**src/rtl/life_pixel_renderer_pkg.sv**
```systemverilog
// Shared constants for the Life board pixel renderer: VGA geometry, board shape and
// RGB 3-3-2 colours.
package life_pixel_renderer_pkg;

  localparam int unsigned VgaWidth    = 640;
  localparam int unsigned VgaHeight   = 480;
  localparam int unsigned GridColsDef = 32;
  localparam int unsigned CellSizeDef = VgaWidth / GridColsDef;
  localparam int unsigned GridRowsDef = VgaHeight / CellSizeDef;

  localparam logic [7:0] RgbAlive  = 8'b000_111_00;
  localparam logic [7:0] RgbDead   = 8'b000_000_00;
  localparam logic [7:0] RgbGrid   = 8'b010_010_01;
  localparam logic [7:0] RgbCursor = 8'b111_000_00;
  localparam logic [7:0] RgbBlank  = 8'b000_000_00;

  function automatic int unsigned clog2(input int unsigned value);
    int unsigned result;
    int unsigned span;
    result = 0;
    span   = 1;
    while (span < value) begin
      span   = span << 1;
      result = result + 1;
    end
    return result;
  endfunction

endpackage

```
**src/rtl/life_cell_counter.sv**
```systemverilog
// One screen axis: pixel-within-cell counter plus a cell index that saturates at
// NumCells, so pixels past the board never alias back onto it.
module life_cell_counter
  import life_pixel_renderer_pkg::*;
#(
  parameter int unsigned CellSize = CellSizeDef,
  parameter int unsigned NumCells = GridColsDef,
  localparam int unsigned PixW    = clog2(CellSize),
  localparam int unsigned CellW   = clog2(NumCells + 1)
) (
  input  logic             clock_25mhz,
  input  logic             reset,
  input  logic             clear_i,
  input  logic             incr_i,
  output logic [PixW-1:0]  pix_o,
  output logic [CellW-1:0] cell_o,
  output logic [CellW-1:0] cell_d_o
);

  logic [PixW-1:0]  pix_q, pix_d;
  logic [CellW-1:0] cell_q, cell_d;

  always_comb begin
    pix_d  = pix_q;
    cell_d = cell_q;
    if (clear_i) begin
      pix_d  = '0;
      cell_d = '0;
    end else if (incr_i) begin
      if (pix_q == PixW'(CellSize - 1)) begin
        pix_d = '0;
        if (cell_q != CellW'(NumCells)) begin
          cell_d = cell_q + 1'b1;
        end
      end else begin
        pix_d = pix_q + 1'b1;
      end
    end
  end

  always_ff @(posedge clock_25mhz or posedge reset) begin
    if (reset) begin
      pix_q  <= '0;
      cell_q <= '0;
    end else begin
      pix_q  <= pix_d;
      cell_q <= cell_d;
    end
  end

  assign pix_o    = pix_q;
  assign cell_o   = cell_q;
  assign cell_d_o = cell_d;

endmodule

```
**src/rtl/life_pixel_renderer.sv**
```systemverilog
// Renders the Life board as RGB 3-3-2 with grid and cursor overlays; three-stage
// pipeline keeps the delayed syncs aligned with the colour output.
module life_pixel_renderer
  import life_pixel_renderer_pkg::*;
#(
  parameter int unsigned CELL_SIZE  = CellSizeDef,
  parameter int unsigned GRID_COLS  = GridColsDef,
  parameter int unsigned GRID_ROWS  = GridRowsDef,
  parameter bit          SHOW_GRID  = 1'b1,
  parameter logic [7:0]  ALIVE_RGB  = RgbAlive,
  parameter logic [7:0]  DEAD_RGB   = RgbDead,
  parameter logic [7:0]  GRID_RGB   = RgbGrid,
  parameter logic [7:0]  CURSOR_RGB = RgbCursor
) (
  input  logic                 clock_25mhz,
  input  logic                 reset,
  input  logic                 h_sync_in,
  input  logic                 v_sync_in,
  input  logic                 inside_video_in,
  input  logic [9:0]           x_position,
  input  logic [8:0]           y_position,
  output logic [4:0]           row_address,
  input  logic [GRID_COLS-1:0] row_data,
  input  logic [4:0]           cursor_x,
  input  logic [4:0]           cursor_y,
  input  logic                 cursor_enable,
  output logic                 h_sync_out,
  output logic                 v_sync_out,
  output logic [7:0]           rgb,
  output logic                 frame_done
);

  localparam int unsigned PixW = clog2(CELL_SIZE);
  localparam int unsigned CxW  = clog2(GRID_COLS + 1);
  localparam int unsigned CyW  = clog2(GRID_ROWS + 1);
  localparam int unsigned ColW = clog2(GRID_COLS);

  logic line_start;
  assign line_start = inside_video_in && (x_position == '0);

  // Counter registers are the S1 cell coordinates.
  logic [PixW-1:0] px1, py1;
  logic [CxW-1:0]  cx1, unused_cx_d;
  logic [CyW-1:0]  cy1, cy_d;

  life_cell_counter #(
    .CellSize (CELL_SIZE),
    .NumCells (GRID_COLS)
  ) u_x_counter (
    .clock_25mhz (clock_25mhz),
    .reset       (reset),
    .clear_i     (line_start),
    .incr_i      (inside_video_in && (x_position != '0)),
    .pix_o       (px1),
    .cell_o      (cx1),
    .cell_d_o    (unused_cx_d)
  );

  life_cell_counter #(
    .CellSize (CELL_SIZE),
    .NumCells (GRID_ROWS)
  ) u_y_counter (
    .clock_25mhz (clock_25mhz),
    .reset       (reset),
    .clear_i     (line_start && (y_position == '0)),
    .incr_i      (line_start && (y_position != '0)),
    .pix_o       (py1),
    .cell_o      (cy1),
    .cell_d_o    (cy_d)
  );

  logic            hs1_q, vs1_q, in1_q;
  logic [4:0]      row_address_q, row_address_d;
  logic            hs2_q, vs2_q, in2_q;
  logic [PixW-1:0] px2_q, py2_q, py3_q;
  logic [CxW-1:0]  cx2_q;
  logic [CyW-1:0]  cy2_q, cy3_q;
  logic            hs3_q, vs3_q, in3_q;
  logic [7:0]      rgb_q, rgb_d;
  logic            frame_done_q, frame_done_d;
  logic [4:0]      cur_x_q, cur_y_q;
  logic            cur_en_q;
  logic            cursor_hit, on_border, on_grid;

  // Address follows the counter next-state so RAM data lands while the pixel is in S2.
  always_comb begin
    if (cy_d >= CyW'(GRID_ROWS)) begin
      row_address_d = 5'(GRID_ROWS - 1);
    end else begin
      row_address_d = 5'(cy_d);
    end
  end

  always_comb begin
    on_border = (px2_q == '0) || (px2_q == PixW'(CELL_SIZE - 1)) ||
                (py2_q == '0) || (py2_q == PixW'(CELL_SIZE - 1));
    cursor_hit = cur_en_q && (cx2_q == CxW'(cur_x_q)) && (cy2_q == CyW'(cur_y_q)) && on_border;
    on_grid = SHOW_GRID && ((px2_q == '0) || (py2_q == '0));
    rgb_d = DEAD_RGB;
    if (!in2_q) begin
      rgb_d = RgbBlank;
    end else if ((cx2_q >= CxW'(GRID_COLS)) || (cy2_q >= CyW'(GRID_ROWS))) begin
      rgb_d = RgbBlank;
    end else if (cursor_hit) begin
      rgb_d = CURSOR_RGB;
    end else if (on_grid) begin
      rgb_d = GRID_RGB;
    end else if (row_data[cx2_q[ColW-1:0]]) begin
      rgb_d = ALIVE_RGB;
    end
  end

  // Fires on the S3 visible-to-blank edge of the last board line.
  assign frame_done_d = in3_q && !in2_q && (cy3_q == CyW'(GRID_ROWS - 1)) &&
                        (py3_q == PixW'(CELL_SIZE - 1));

  always_ff @(posedge clock_25mhz or posedge reset) begin
    if (reset) begin
      hs1_q         <= 1'b0;
      vs1_q         <= 1'b0;
      in1_q         <= 1'b0;
      row_address_q <= '0;
      hs2_q         <= 1'b0;
      vs2_q         <= 1'b0;
      in2_q         <= 1'b0;
      px2_q         <= '0;
      cx2_q         <= '0;
      py2_q         <= '0;
      cy2_q         <= '0;
      hs3_q         <= 1'b0;
      vs3_q         <= 1'b0;
      in3_q         <= 1'b0;
      py3_q         <= '0;
      cy3_q         <= '0;
      rgb_q         <= '0;
      frame_done_q  <= 1'b0;
      cur_x_q       <= '0;
      cur_y_q       <= '0;
      cur_en_q      <= 1'b0;
    end else begin
      hs1_q         <= h_sync_in;
      vs1_q         <= v_sync_in;
      in1_q         <= inside_video_in;
      row_address_q <= row_address_d;
      hs2_q         <= hs1_q;
      vs2_q         <= vs1_q;
      in2_q         <= in1_q;
      px2_q         <= px1;
      cx2_q         <= cx1;
      py2_q         <= py1;
      cy2_q         <= cy1;
      hs3_q         <= hs2_q;
      vs3_q         <= vs2_q;
      in3_q         <= in2_q;
      py3_q         <= py2_q;
      cy3_q         <= cy2_q;
      rgb_q         <= rgb_d;
      frame_done_q  <= frame_done_d;
      if (frame_done_q) begin
        cur_x_q  <= cursor_x;
        cur_y_q  <= cursor_y;
        cur_en_q <= cursor_enable;
      end
    end
  end

  assign row_address = row_address_q;
  assign h_sync_out  = hs3_q;
  assign v_sync_out  = vs3_q;
  assign rgb         = rgb_q;
  assign frame_done  = frame_done_q;

endmodule

```
**config.mk**
```make
export PLATFORM = ihp-sg13g2
export DESIGN_NAME = life_pixel_renderer
export DESIGN_NICKNAME = d
export VERILOG_FILES = /design/src/rtl/life_pixel_renderer_pkg.sv /design/src/rtl/life_cell_counter.sv /design/src/rtl/life_pixel_renderer.sv
export SDC_FILE = /design/constraint.sdc
export NUM_CORES = 1
export LEC_CHECK = 0
export BUFFER_PORTS_ARGS = -buffer_cell sg13g2_buf_2
export CORE_MARGIN = 18
export CORE_UTILIZATION = 58
export CTS_CLUSTER_DIAMETER = 80
export DETAILED_ROUTE_END_ITERATION = 6
export PLACE_DENSITY = 0.9
export SYNTH_ARGS = -nofsm -noshare
export SYNTH_HDL_FRONTEND = slang
export SYNTH_SLANG_ARGS = --single-unit
```
**constraint.sdc**
```tcl
create_clock -name clock_25mhz -period 5.46 [get_ports clock_25mhz]
set_clock_uncertainty 0.15 [all_clocks]
set_input_delay 0 -clock clock_25mhz [delete_from_list [all_inputs] [get_ports clock_25mhz]]
set_output_delay 0 -clock clock_25mhz [all_outputs]
set_load 0.05 [all_outputs]
```
==> results of run 1 <==
-- worst min-delay path by stage --
stage / to / slack, ps / cells after the start
2_1_floorplan: hs1_q$_DFF_PP0_ / -120 / 0
3_5_place_dp: hs1_q$_DFF_PP0_ / -60 / 1
4_1_cts: in1_q$_DFF_PP0_ / 3 / 2
3_3_place_gp: hs1_q$_DFF_PP0_ / -60 / 1
5_1_grt: in1_q$_DFF_PP0_ / 6 / 2
6_report: in1_q$_DFF_PP0_ / 10 / 2
-- synthesized netlist by cell type (5+ instances only) --
cell type	instances
nand3_1	11
buf_2	5
nand2b_1	6
buf_1	5
a21oi_1	12
mux2_1	15
nand3b_1	7
nand4_1	10
nor2_1	19
nor3_1	11
nor4_1	6
o21ai_1	28
dfrbpq_1	82
xnor2_1	12
nand2_1	15
mux4_1	7
inv_1	14
and2_1	5
-- power groups by stage --
stage / Clock (mW) / Combinational [mW] / Sequential [mW]
finish: 0.388 / 0.121 / 0.902
floorplan: 0 / 0.0791 / 0.899
global route: 0.415 / 0.130 / 0.908
CTS: 0.388 / 0.118 / 0.902
global placement: 0 / 0.101 / 0.906
detailed placement: 0 / 0.106 / 0.910
-- cell families (layout without fill, tap and decap cells) --
group                  Yosys count  count (layout)  synth area share
flip-flops                      82              82             0.625
XOR/XNOR                        13              13            0.0294
buffers and inverters           26             178            0.0305
multiplexers                    22              22            0.0839
AO/OA/AOI/OAI                   50              50            0.0763
other                            1               1           0.00113
AND/OR/NAND/NOR                103             103             0.153
-- routing by layer --
metal / track usage / vias up
Metal1: - / 1427
Metal2: 0.263 / 1351
Metal3: 0.118 / 109
Metal4: 0.000704 / 0
Metal5: 0 / -
-- cell type report --
type	instances	area share
sequential	82	0.491
multi-input combinational	188	0.269
timing repair buffer	133	0.173
clock buffer	17	0.0479
clock inverter	14	0.00931
inverter	14	0.00931
tie	1	0.000887
-- through the flow --
stage	instance area, sq um	setup slack [ps]
floorplan	6420	3680
CTS	8180	3370
finish	8180	3280
global route	8180	3210
detailed placement	7180	3950
global placement	7180	4000
-- registers in the layout, indices dropped and copies added (netlist names), 4 cells and up --
name                cells
cx2_q                   6
py2_q                   5
u_x_counter.cell_o      6
cur_x_q                 5
cy2_q                   5
cur_y_q                 5
row_address             5
u_y_counter.pix_o       5
u_x_counter.pix_o       5
rgb                     5
px2_q                   5
py3_q                   5
u_y_counter.cell_o      4
cy3_q                   5
==> impl_metrics.yaml, run 1 <==
power:
  power_mw: 1.41
  switching_share: 0.176
  peakVddDrop_uv: 1860
  power_frac_comb: 0.086
  p_seq_frac: 0.640
  p_per_area_mw_per_mm2: 172
  p_leak_nw: 223
  p_int_mw: 1.16
  p_sw_mw: 0.249
  clkPwrFrac: 0.275
cells_and_area:
  synthToLayoutAreaGrowth_pct: 27.4
  nets: 504
  final_cell_mix: "dfrbpq_1, buf_2, dlygate4sd3_1"
  finalNonFillerCells: 449
  mostFrequentLayoutCell: "dfrbpq_1"
  final.fill_count: 394
  antenna_cells: 0
  drive_above_1_share: 0.225
  final_util: 0.766
  multiInputGateArea_sq_mm: 0.00220
  seqCellArea_sq_mm: 0.00402
placed_design:
  place.gp.congestion: 0.569
  place_inst: 385
  io_buffer_count: 81
  hpwl_um: 8950
global_route:
  grt_overflow: 0
  grt_max_degree: 17
  grt_pass1_vias: 2828
  grt_pass1_wl_um: 20000
  antenna_found_initial: 0
  grt_use_total: 0.0910
floorplan:
  die_h_um: 141
  taps: 0
  initial_core_util: 0.601
  core_area_sq_mm: 0.0107
  fp-row-count: 27
  dieArea_sq_mm: 0.0199
  io_pins: 83
  die_w_um: 141
drt:
  dr_wl_metal3_um: 4750
  drcViolationCount: 0
  metal2Wirelength_um: 7760
  ant_nets: 0
  via_per_inst: 6.43
  vias: 2887
  wire_per_inst_um: 28.9
  topRoutingLayerUsed: "Metal4"
  wl_um: 13000
  firstDrtPassIters: 4
  wl_metal4_um: 462
  drt_iter0_drc: 262
sta:
  min_period_ps: 2180
  timing.slew.headroom: 0.866
  min_period_over_period: 0.399
  drv_fanout: 1
  tns_ps: 0
  rsz0062_at_grt: "no"
  maxSlewViolCount: 0
  whs_ps: 14.5
  finalSetupViolCount: 0
  timing.final.hold_violations: 0
  worst_pin_slew_ps: 336
  fmax_mhz: 459
cts:
  clkTransAtPathRegs_ps: 30
  cts_resized: 0
  cts_buffers: 17
  cts_tree: "done"
  clk_path_buf_depth: 2
  cts_setup_buffers: 0
  clkSinkCount: 82
  htree_levels: 4
  clockRootBuffer: "buf_4"
  postCtsHoldBufs: 33
  clk_latency_ps: 330
setup_path:
  cp_slowest_cell: "dlygate4sd3_1"
  crit_family: "buffers and inverters"
  crit_path_start: "x_position[6]"
  crit_type: "in -> reg"
  worstRegToRegCells: 6
  arrival_ps: 2220
  cpPeakStageDelay_ps: 400
  path_buf_inv: 6
  r2r_end: "row_address[2]$_DFF_PP0_"
  cpMostUsedCell: "dlygate4sd3_1"
  r2r-start: "u_y_counter.pix_o[0]$_DFFE_PP0P_"
  cp_max_fo: 8
  crit_path_end: "u_x_counter.cell_o[3]$_DFFE_PP0P_"
  r2r_setup_slack_ps: 3720
  end_kind: "flop"
  cp_data_required_time_ps: 5510
  worstSetupPathDepth: 11
  start_kind: "input port"
  worstPathCellList: "dlygate4sd3_1 > buf_2 > nor3_1 > dlygate4sd3_1 > and4_1 > dlygate4sd3_1 > buf_1 > buf_1 > a21oi_2 > or3_1 > a21oi_1"
synth:
  synth_area_sq_mm: 0.00642
  syn_avg_cell_area_sq_um: 21.6
  synth.area.top_cells: "dfrbpq_1, mux2_1, mux4_1"
  synth_top_area_share: 0.625
  ys_ff_latch: 82
  ys_types: 32
  seq_area_frac_synth: 0.625
  yosys_warnings: 1
  postSynthCellCount: 297
  synth_ff_type: "dfrbpq_1"
  yosysTopAreaCell: "dfrbpq_1"
  synth_nets: 364
min_path:
  hp-class: "in -> reg"
  hold_path.startpoint: "inside_video_in"
outcome:
  status: "finished, violations left"
  violations: "max-fanout violations"
job:
  cap_viol_max_count: 0
No activity file was read; power rests on OpenSTA's default activity.
==> run 2, diff against run 1 <==
--- a/config.mk
+++ b/config.mk
@@ -7,10 +7,10 @@
 export LEC_CHECK = 0
 export BUFFER_PORTS_ARGS = -buffer_cell sg13g2_buf_2
 export CORE_MARGIN = 18
-export CORE_UTILIZATION = 58
+export CORE_UTILIZATION = 54
 export CTS_CLUSTER_DIAMETER = 80
 export DETAILED_ROUTE_END_ITERATION = 6
-export PLACE_DENSITY = 0.9
+export PLACE_DENSITY = 0.84
 export SYNTH_ARGS = -nofsm -noshare
 export SYNTH_HDL_FRONTEND = slang
 export SYNTH_SLANG_ARGS = --single-unit
==> constraint.sdc (replaced) <==
create_clock -name clock_25mhz -period 2.2 [get_ports clock_25mhz]
set_clock_uncertainty 0.15 [all_clocks]
set_input_delay 0 -clock clock_25mhz [delete_from_list [all_inputs] [get_ports clock_25mhz]]
set_output_delay 0 -clock clock_25mhz [all_outputs]
set_load 0.05 [all_outputs]
==> run 2 against run 1 <==
- the run still ends with max-fanout violations unresolved
- sequential power rose by 150%
- utilization fell by 5.0 points
- setup slack got worse by 3100 ps
- critical endpoint is now row_address[2]$_DFF_PP0_
- largest cell class unchanged
==> impl_metrics.yaml, run 2 (synthesis results as in run 1) <==
outcome:
  status: "finished, violations left"
  violations: "max-fanout violations"
cells_and_area:
  multiInputGateArea_sq_mm: 0.00220
  final_area_sq_mm: 0.00822
  antenna_cells: 0
  final.fill_count: 469
  final_util: 0.716
  drive_above_1_share: 0.231
  synthToLayoutAreaGrowth_pct: 28.0
  seqCellArea_sq_mm: 0.00402
  nets: 506
  mostFrequentLayoutCell: "buf_2"
  finalNonFillerCells: 451
  final_cell_mix: "buf_2, dfrbpq_1, dlygate4sd3_1"
power:
  p_leak_nw: 268
  peakVddDrop_uv: 3130
  p_per_area_mw_per_mm2: 424
sta:
  timing.final.hold_violations: 0
  whs_ps: 12.9
  rsz0062_at_grt: "no"
  worst_pin_slew_ps: 359
  min_period_over_period: 0.911
  fmax_mhz: 499
  tns_ps: 0
  timing.slew.headroom: 0.857
  min_period_ps: 2000
  finalSetupViolCount: 0
  maxSlewViolCount: 0
  drv_fanout: 1
setup_path:
  cp_slowest_cell: "dlygate4sd3_1"
  cp_max_fo: 6
  cp_data_required_time_ps: 2260
  cpPeakStageDelay_ps: 480
  arrival_ps: 2070
  crit_family: "buffers and inverters"
  end_kind: "flop"
  cpMostUsedCell: "dlygate4sd3_1"
  start_kind: "input port"
  crit_type: "in -> reg"
  worstPathCellList: "dlygate4sd3_1 > dlygate4sd3_1 > buf_2 > nor2b_1 > nand4_1 > dlygate4sd3_1 > a21oi_1 > dlygate4sd3_1 > nor2_1"
  path_buf_inv: 5
cts:
  htree_levels: 4
  clkTransAtPathRegs_ps: 30
  clk_latency_ps: 330
  cts_setup_buffers: 0
  cts_buffers: 17
  clk_path_buf_depth: 2
  cts_tree: "done"
  clkSinkCount: 82
  clockRootBuffer: "buf_4"
  cts_resized: 0
placed_design:
  place.gp.congestion: 0.557
  placed_cell_area_sq_mm: 0.00718
  io_buffer_count: 81
  place_inst: 385
  hpwl_um: 8880
min_path:
  hp-class: "in -> reg"
drt:
  ant_nets: 0
  wl_um: 12100
  drcViolationCount: 0
  wire_per_inst_um: 26.9
  firstDrtPassIters: 4
  vias: 2807
  drt_iter0_drc: 176
  via_per_inst: 6.22
floorplan:
  taps: 0
  io_pins: 83
  dieArea_sq_mm: 0.0210
  initial_core_util: 0.559
  die_w_um: 145
  core_area_sq_mm: 0.0115
  die_h_um: 145
  fp-row-count: 28
global_route:
  grt_use_total: 0.0823
  grt_max_degree: 17
  grt_overflow: 0
  antenna_found_initial: 0
  grt_pass1_wl_um: 19600
  grt_pass1_vias: 2861
job:
  cap_viol_max_count: 0
run 2: changes by cell type in the layout (fill, tap and decap cells not counted), sizes merged:
| cell | change |
|---|---|
| dlygate4sd3 | +2 |
run 2: worst register-to-register path: stages (launching register included):
cell and delay, ps:
dfrbpq_1 230, nand3b_1 250, nor4_1 340, nand3_1 150, a21oi_1 100, dlygate4sd3_1 380, nor2_1 30
run 2: report_power, final:
group	internal, mW	total [mW]	switching, mW
combinational	0.169	0.300	0.130
sequential	2.15	2.24	0.0848
clock	0.567	0.946	0.379
total	2.89	3.48	0.593
run 2: final timing paths:
check,cells after the start,end,slack [ps],from
max,9,row_address[2]$_DFF_PP0_,200,inside_video_in
max reg2reg,6,row_address[2]$_DFF_PP0_,460,u_y_counter.pix_o[2]$_DFFE_PP0P_
min reg2reg,0,h_sync_out$_DFF_PP0_,50,hs2_q$_DFF_PP0_
max in group asynchronous,6,v_sync_out$_DFF_PP0_,980,reset
min,6,u_y_counter.pix_o[0]$_DFFE_PP0P_,10,x_position[7]
min in group asynchronous,3,u_x_counter.cell_o[1]$_DFFE_PP0P_,230,reset
run 2: per-layer routing:
metal	vias up	GRT usage	wire length, um
Metal1	1432	-	-
Metal2	1291	0.232	6850
Metal3	84	0.110	4790
Metal4	0	0.00305	489
Metal5	-	0	0
run 2: per-stage QoR:
stage / setup slack, ps / power, mW
after floorplan: 421 / 2.43
after global placement: 844 / 2.50
after detailed placement: 816 / 2.52
after CTS: 324 / 3.49
after global routing: 86.0 / 3.61
final: 195 / 3.48
run 2: area by class of cell:
type,count,share of cell area
Multi-Input combinational cell,188,0.268
Clock inverter,14,0.00927
Sequential cell,82,0.489
Tie cell,1,0.000883
Inverter,14,0.00927
Clock buffer,17,0.0477
Timing Repair Buffer,135,0.176
run 2: what timing repair did:
action / in CTS / in global routing
hold buffers: 34 / 1
endpoints found under the setup margin: 0 / 0
endpoints found under the hold margin: 37 / 1
==> run 3, diff against run 2 <==
--- a/config.mk
+++ b/config.mk
@@ -5,6 +5,7 @@
 export SDC_FILE = /design/constraint.sdc
 export NUM_CORES = 1
 export LEC_CHECK = 0
+export ABC_CLOCK_PERIOD_IN_PS = 2200
 export BUFFER_PORTS_ARGS = -buffer_cell sg13g2_buf_2
 export CORE_MARGIN = 18
 export CORE_UTILIZATION = 54
@@ -13,4 +14,5 @@
 export PLACE_DENSITY = 0.84
 export SYNTH_ARGS = -nofsm -noshare
 export SYNTH_HDL_FRONTEND = slang
+export SYNTH_HIERARCHICAL = 1
 export SYNTH_SLANG_ARGS = --single-unit
==> run 3 against run 2 <==
- the flow still finishes with violations (max-fanout violations)
- clock-buffer cell count stayed put
- critical endpoint is now u_x_counter/cell_o[5]$_DFF_PP0_
- register-to-register slack better by 260 ps
- sequential power is 2% higher
- combinational power is 32% higher
- final cell count is 0.89% lower
- setup slack worse by 120 ps
- total power is 4.3% higher
- synthesized cell count is 3.0% lower
- first-iteration DRC count is 16% lower
- synthesized area is 0.48% higher
- sequential share of layout area is 0.42 points higher
- clock power hardly changed
==> impl_metrics.yaml, run 3 <==
drt:
  vias: 2602
  drcViolationCount: 0
  wl_um: 11000
  firstDrtPassIters: 4
  drt_iter0_drc: 148
  ant_nets: 0
  wire_per_inst_um: 24.5
  via_per_inst: 5.82
cells_and_area:
  antenna_cells: 0
  nets: 503
  mostFrequentLayoutCell: "dfrbpq_1"
  final.fill_count: 482
  final_cell_mix: "dfrbpq_1, buf_2, dlygate4sd3_1"
  synthToLayoutAreaGrowth_pct: 27.8
  drive_above_1_share: 0.237
min_path:
  hp-class: "in -> reg"
power:
  p_leak_nw: 270
  power_frac_comb: 0.109
  clkPwrFrac: 0.261
  p_seq_frac: 0.630
  p_sw_mw: 0.623
  p_per_area_mw_per_mm2: 440
  peakVddDrop_uv: 4720
  p_int_mw: 3.01
  power_mw: 3.63
  switching_share: 0.171
floorplan:
  die_w_um: 145
  die_h_um: 145
  initial_core_util: 0.560
  fp-row-count: 28
  core_area_sq_mm: 0.0115
  taps: 0
  io_pins: 83
  dieArea_sq_mm: 0.0211
sta:
  rsz0062_at_grt: "no"
  timing.slew.headroom: 0.888
  tns_ps: 0
  finalSetupViolCount: 0
  worst_pin_slew_ps: 281
  drv_fanout: 1
  fmax_mhz: 471
  maxSlewViolCount: 0
  min_period_ps: 2130
  min_period_over_period: 0.966
  timing.final.hold_violations: 0
synth:
  ys_ff_latch: 83
  synth_ff_type: "dfrbpq_1"
  syn_avg_cell_area_sq_um: 22.4
  synth_nets: 355
  postSynthCellCount: 288
  synth.most_common_cell: "dfrbpq_1"
  ys_types: 29
  synth_area_sq_mm: 0.00645
  yosysTopAreaCell: "dfrbpq_1"
  seq_area_frac_synth: 0.630
  synth_top_area_share: 0.630
  synth.area.top_cells: "dfrbpq_1, mux2_1, mux4_1"
  synthTopCellsByCount: "dfrbpq_1, nor2_1, inv_1, mux2_1, nand4_1"
  yosys_warnings: 5
global_route:
  metal3_usage: 0.0966
  grt-busiest-layer: "Metal2"
  grt_pass1_vias: 2726
  grt_max_degree: 17
  grt_pass1_wl_um: 17700
  grtUsagemetal2: 0.213
  grt_use_total: 0.0736
  grt_overflow: 0
  grt.metal4_usage: 0
  antenna_found_initial: 0
cts:
  cts_resized: 0
  clkTransAtPathRegs_ps: 40
  clockRootBuffer: "buf_4"
  clk_path_buf_depth: 2
  clk_latency_ps: 330
  htree_levels: 4
  cts_tree: "done"
  cts_buffers: 17
  clkSinkCount: 83
placed_design:
  hpwl_um: 7840
  place.gp.congestion: 0.565
  io_buffer_count: 81
outcome:
  status: "finished, violations left"
  violations: "max-fanout violations"
setup_path:
  cpMostUsedCell: "dlygate4sd3_1"
  cpPeakStageDelay_ps: 380
  cp_data_required_time_ps: 2270
  crit_type: "in -> reg"
  r2r_setup_slack_ps: 720
  cp_slowest_cell: "dlygate4sd3_1"
  start_kind: "input port"
  end_kind: "flop"
  worstPathCellList: "dlygate4sd3_1 > buf_2 > nor2_1 > dlygate4sd3_1 > nand3_1 > dlygate4sd3_1 > and2_1 > nand3_1 > nor4_2 > buf_2 > nand4_1 > mux2_1"
  arrival_ps: 2190
  cp_max_fo: 6
job:
  cap_viol_max_count: 0
==> run 3: path summary, 6_finish.rpt <==
check,startpoint,endpoint,cells past startpoint
worst min-delay path,row_data[7],rgb[3]$_DFF_PP0_,6
min in group asynchronous,reset,u_y_counter/pix_o[0]$_DFFE_PP0P_,3
worst max register to register,cx2_q[2]$_DFF_PP0_,rgb[3]$_DFF_PP0_,6
worst min register to register,hs1_q$_DFF_PP0_,hs2_q$_DFF_PP0_,0
max in group asynchronous,reset,in3_q$_DFF_PP0_,5
worst max-delay path,x_position[5],u_x_counter/cell_o[5]$_DFF_PP0_,12
==> run 3: cell type report <==
class                           instances  area (sq um)  area share
Inverter                               17          92.5      0.0112
Sequential cell                        83          4070       0.493
Clock buffer                           17           392      0.0475
Multi-Input combinational cell        177          2140       0.259
Tie cell                                1          7.26    0.000880
Timing Repair Buffer                  139          1480       0.180
Clock inverter                         13          70.8     0.00858
==> run 3: per-stage QoR <==
| step | cells | cell area (sq um) | utilization | hold slack (ps) | setup slack [ps] |
|---|---|---|---|---|---|
| finish | 447 | 8250 | 0.715 | 24.1 | 74.6 |
| global route | 447 | 8250 | 0.715 | 9.69 | 10.3 |
| CTS | 444 | 8240 | 0.714 | 3.03 | 36.0 |
| detailed placement | 377 | 7170 | 0.622 | -58.8 | 284 |
| global placement | 377 | 7170 | 0.622 | -58.7 | 390 |
| floorplan | 288 | 6450 | - | -118 | 591 |
==> run 3: kinds of logic (layout without fill, tap and decap cells) <==
family	count (synthesis)	in the layout	share of synthesized area
AOI/OAI and AO/OA	17	17	0.0242
DFF	83	83	0.630
and+or+nand+nor	116	116	0.173
buffers and inverters	27	186	0.0377
xor gates and xnor gates	20	20	0.0450
muxes	24	24	0.0891
other	1	1	0.00112
==> run 3: timing repair <==
action | in CTS | in global routing
hold buffers | 37 | 0
setup buffers | 0 | 4
hold endpoints to repair | 47 | 0
endpoints found under the setup margin | 0 | 6
==> run 3: metal layers <==
| layer | up-vias | routed length, um |
|---|---|---|
| Metal5 | - | 0 |
| Metal1 | 1379 | - |
| Metal3 | 39 | 4120 |
| Metal2 | 1184 | 6660 |
| Metal4 | 0 | 192 |
==> run 3: power groups by stage <==
stage / logic [mW] / registers (mW) / clock network (mW)
3_3_place_gp: 0.334 / 2.31 / 0
5_1_grt: 0.429 / 2.30 / 1.04
4_1_cts: 0.390 / 2.29 / 0.967
3_5_place_dp: 0.346 / 2.31 / 0
6_report: 0.397 / 2.29 / 0.946
2_1_floorplan: 0.297 / 2.30 / 0
==> run 3: worst max-delay path, delay by kind of cell <==
family | cells | cell delay (ps)
buffers and inverters | 5 | 1290
muxes | 1 | 160
and+or+nand+nor | 6 | 750
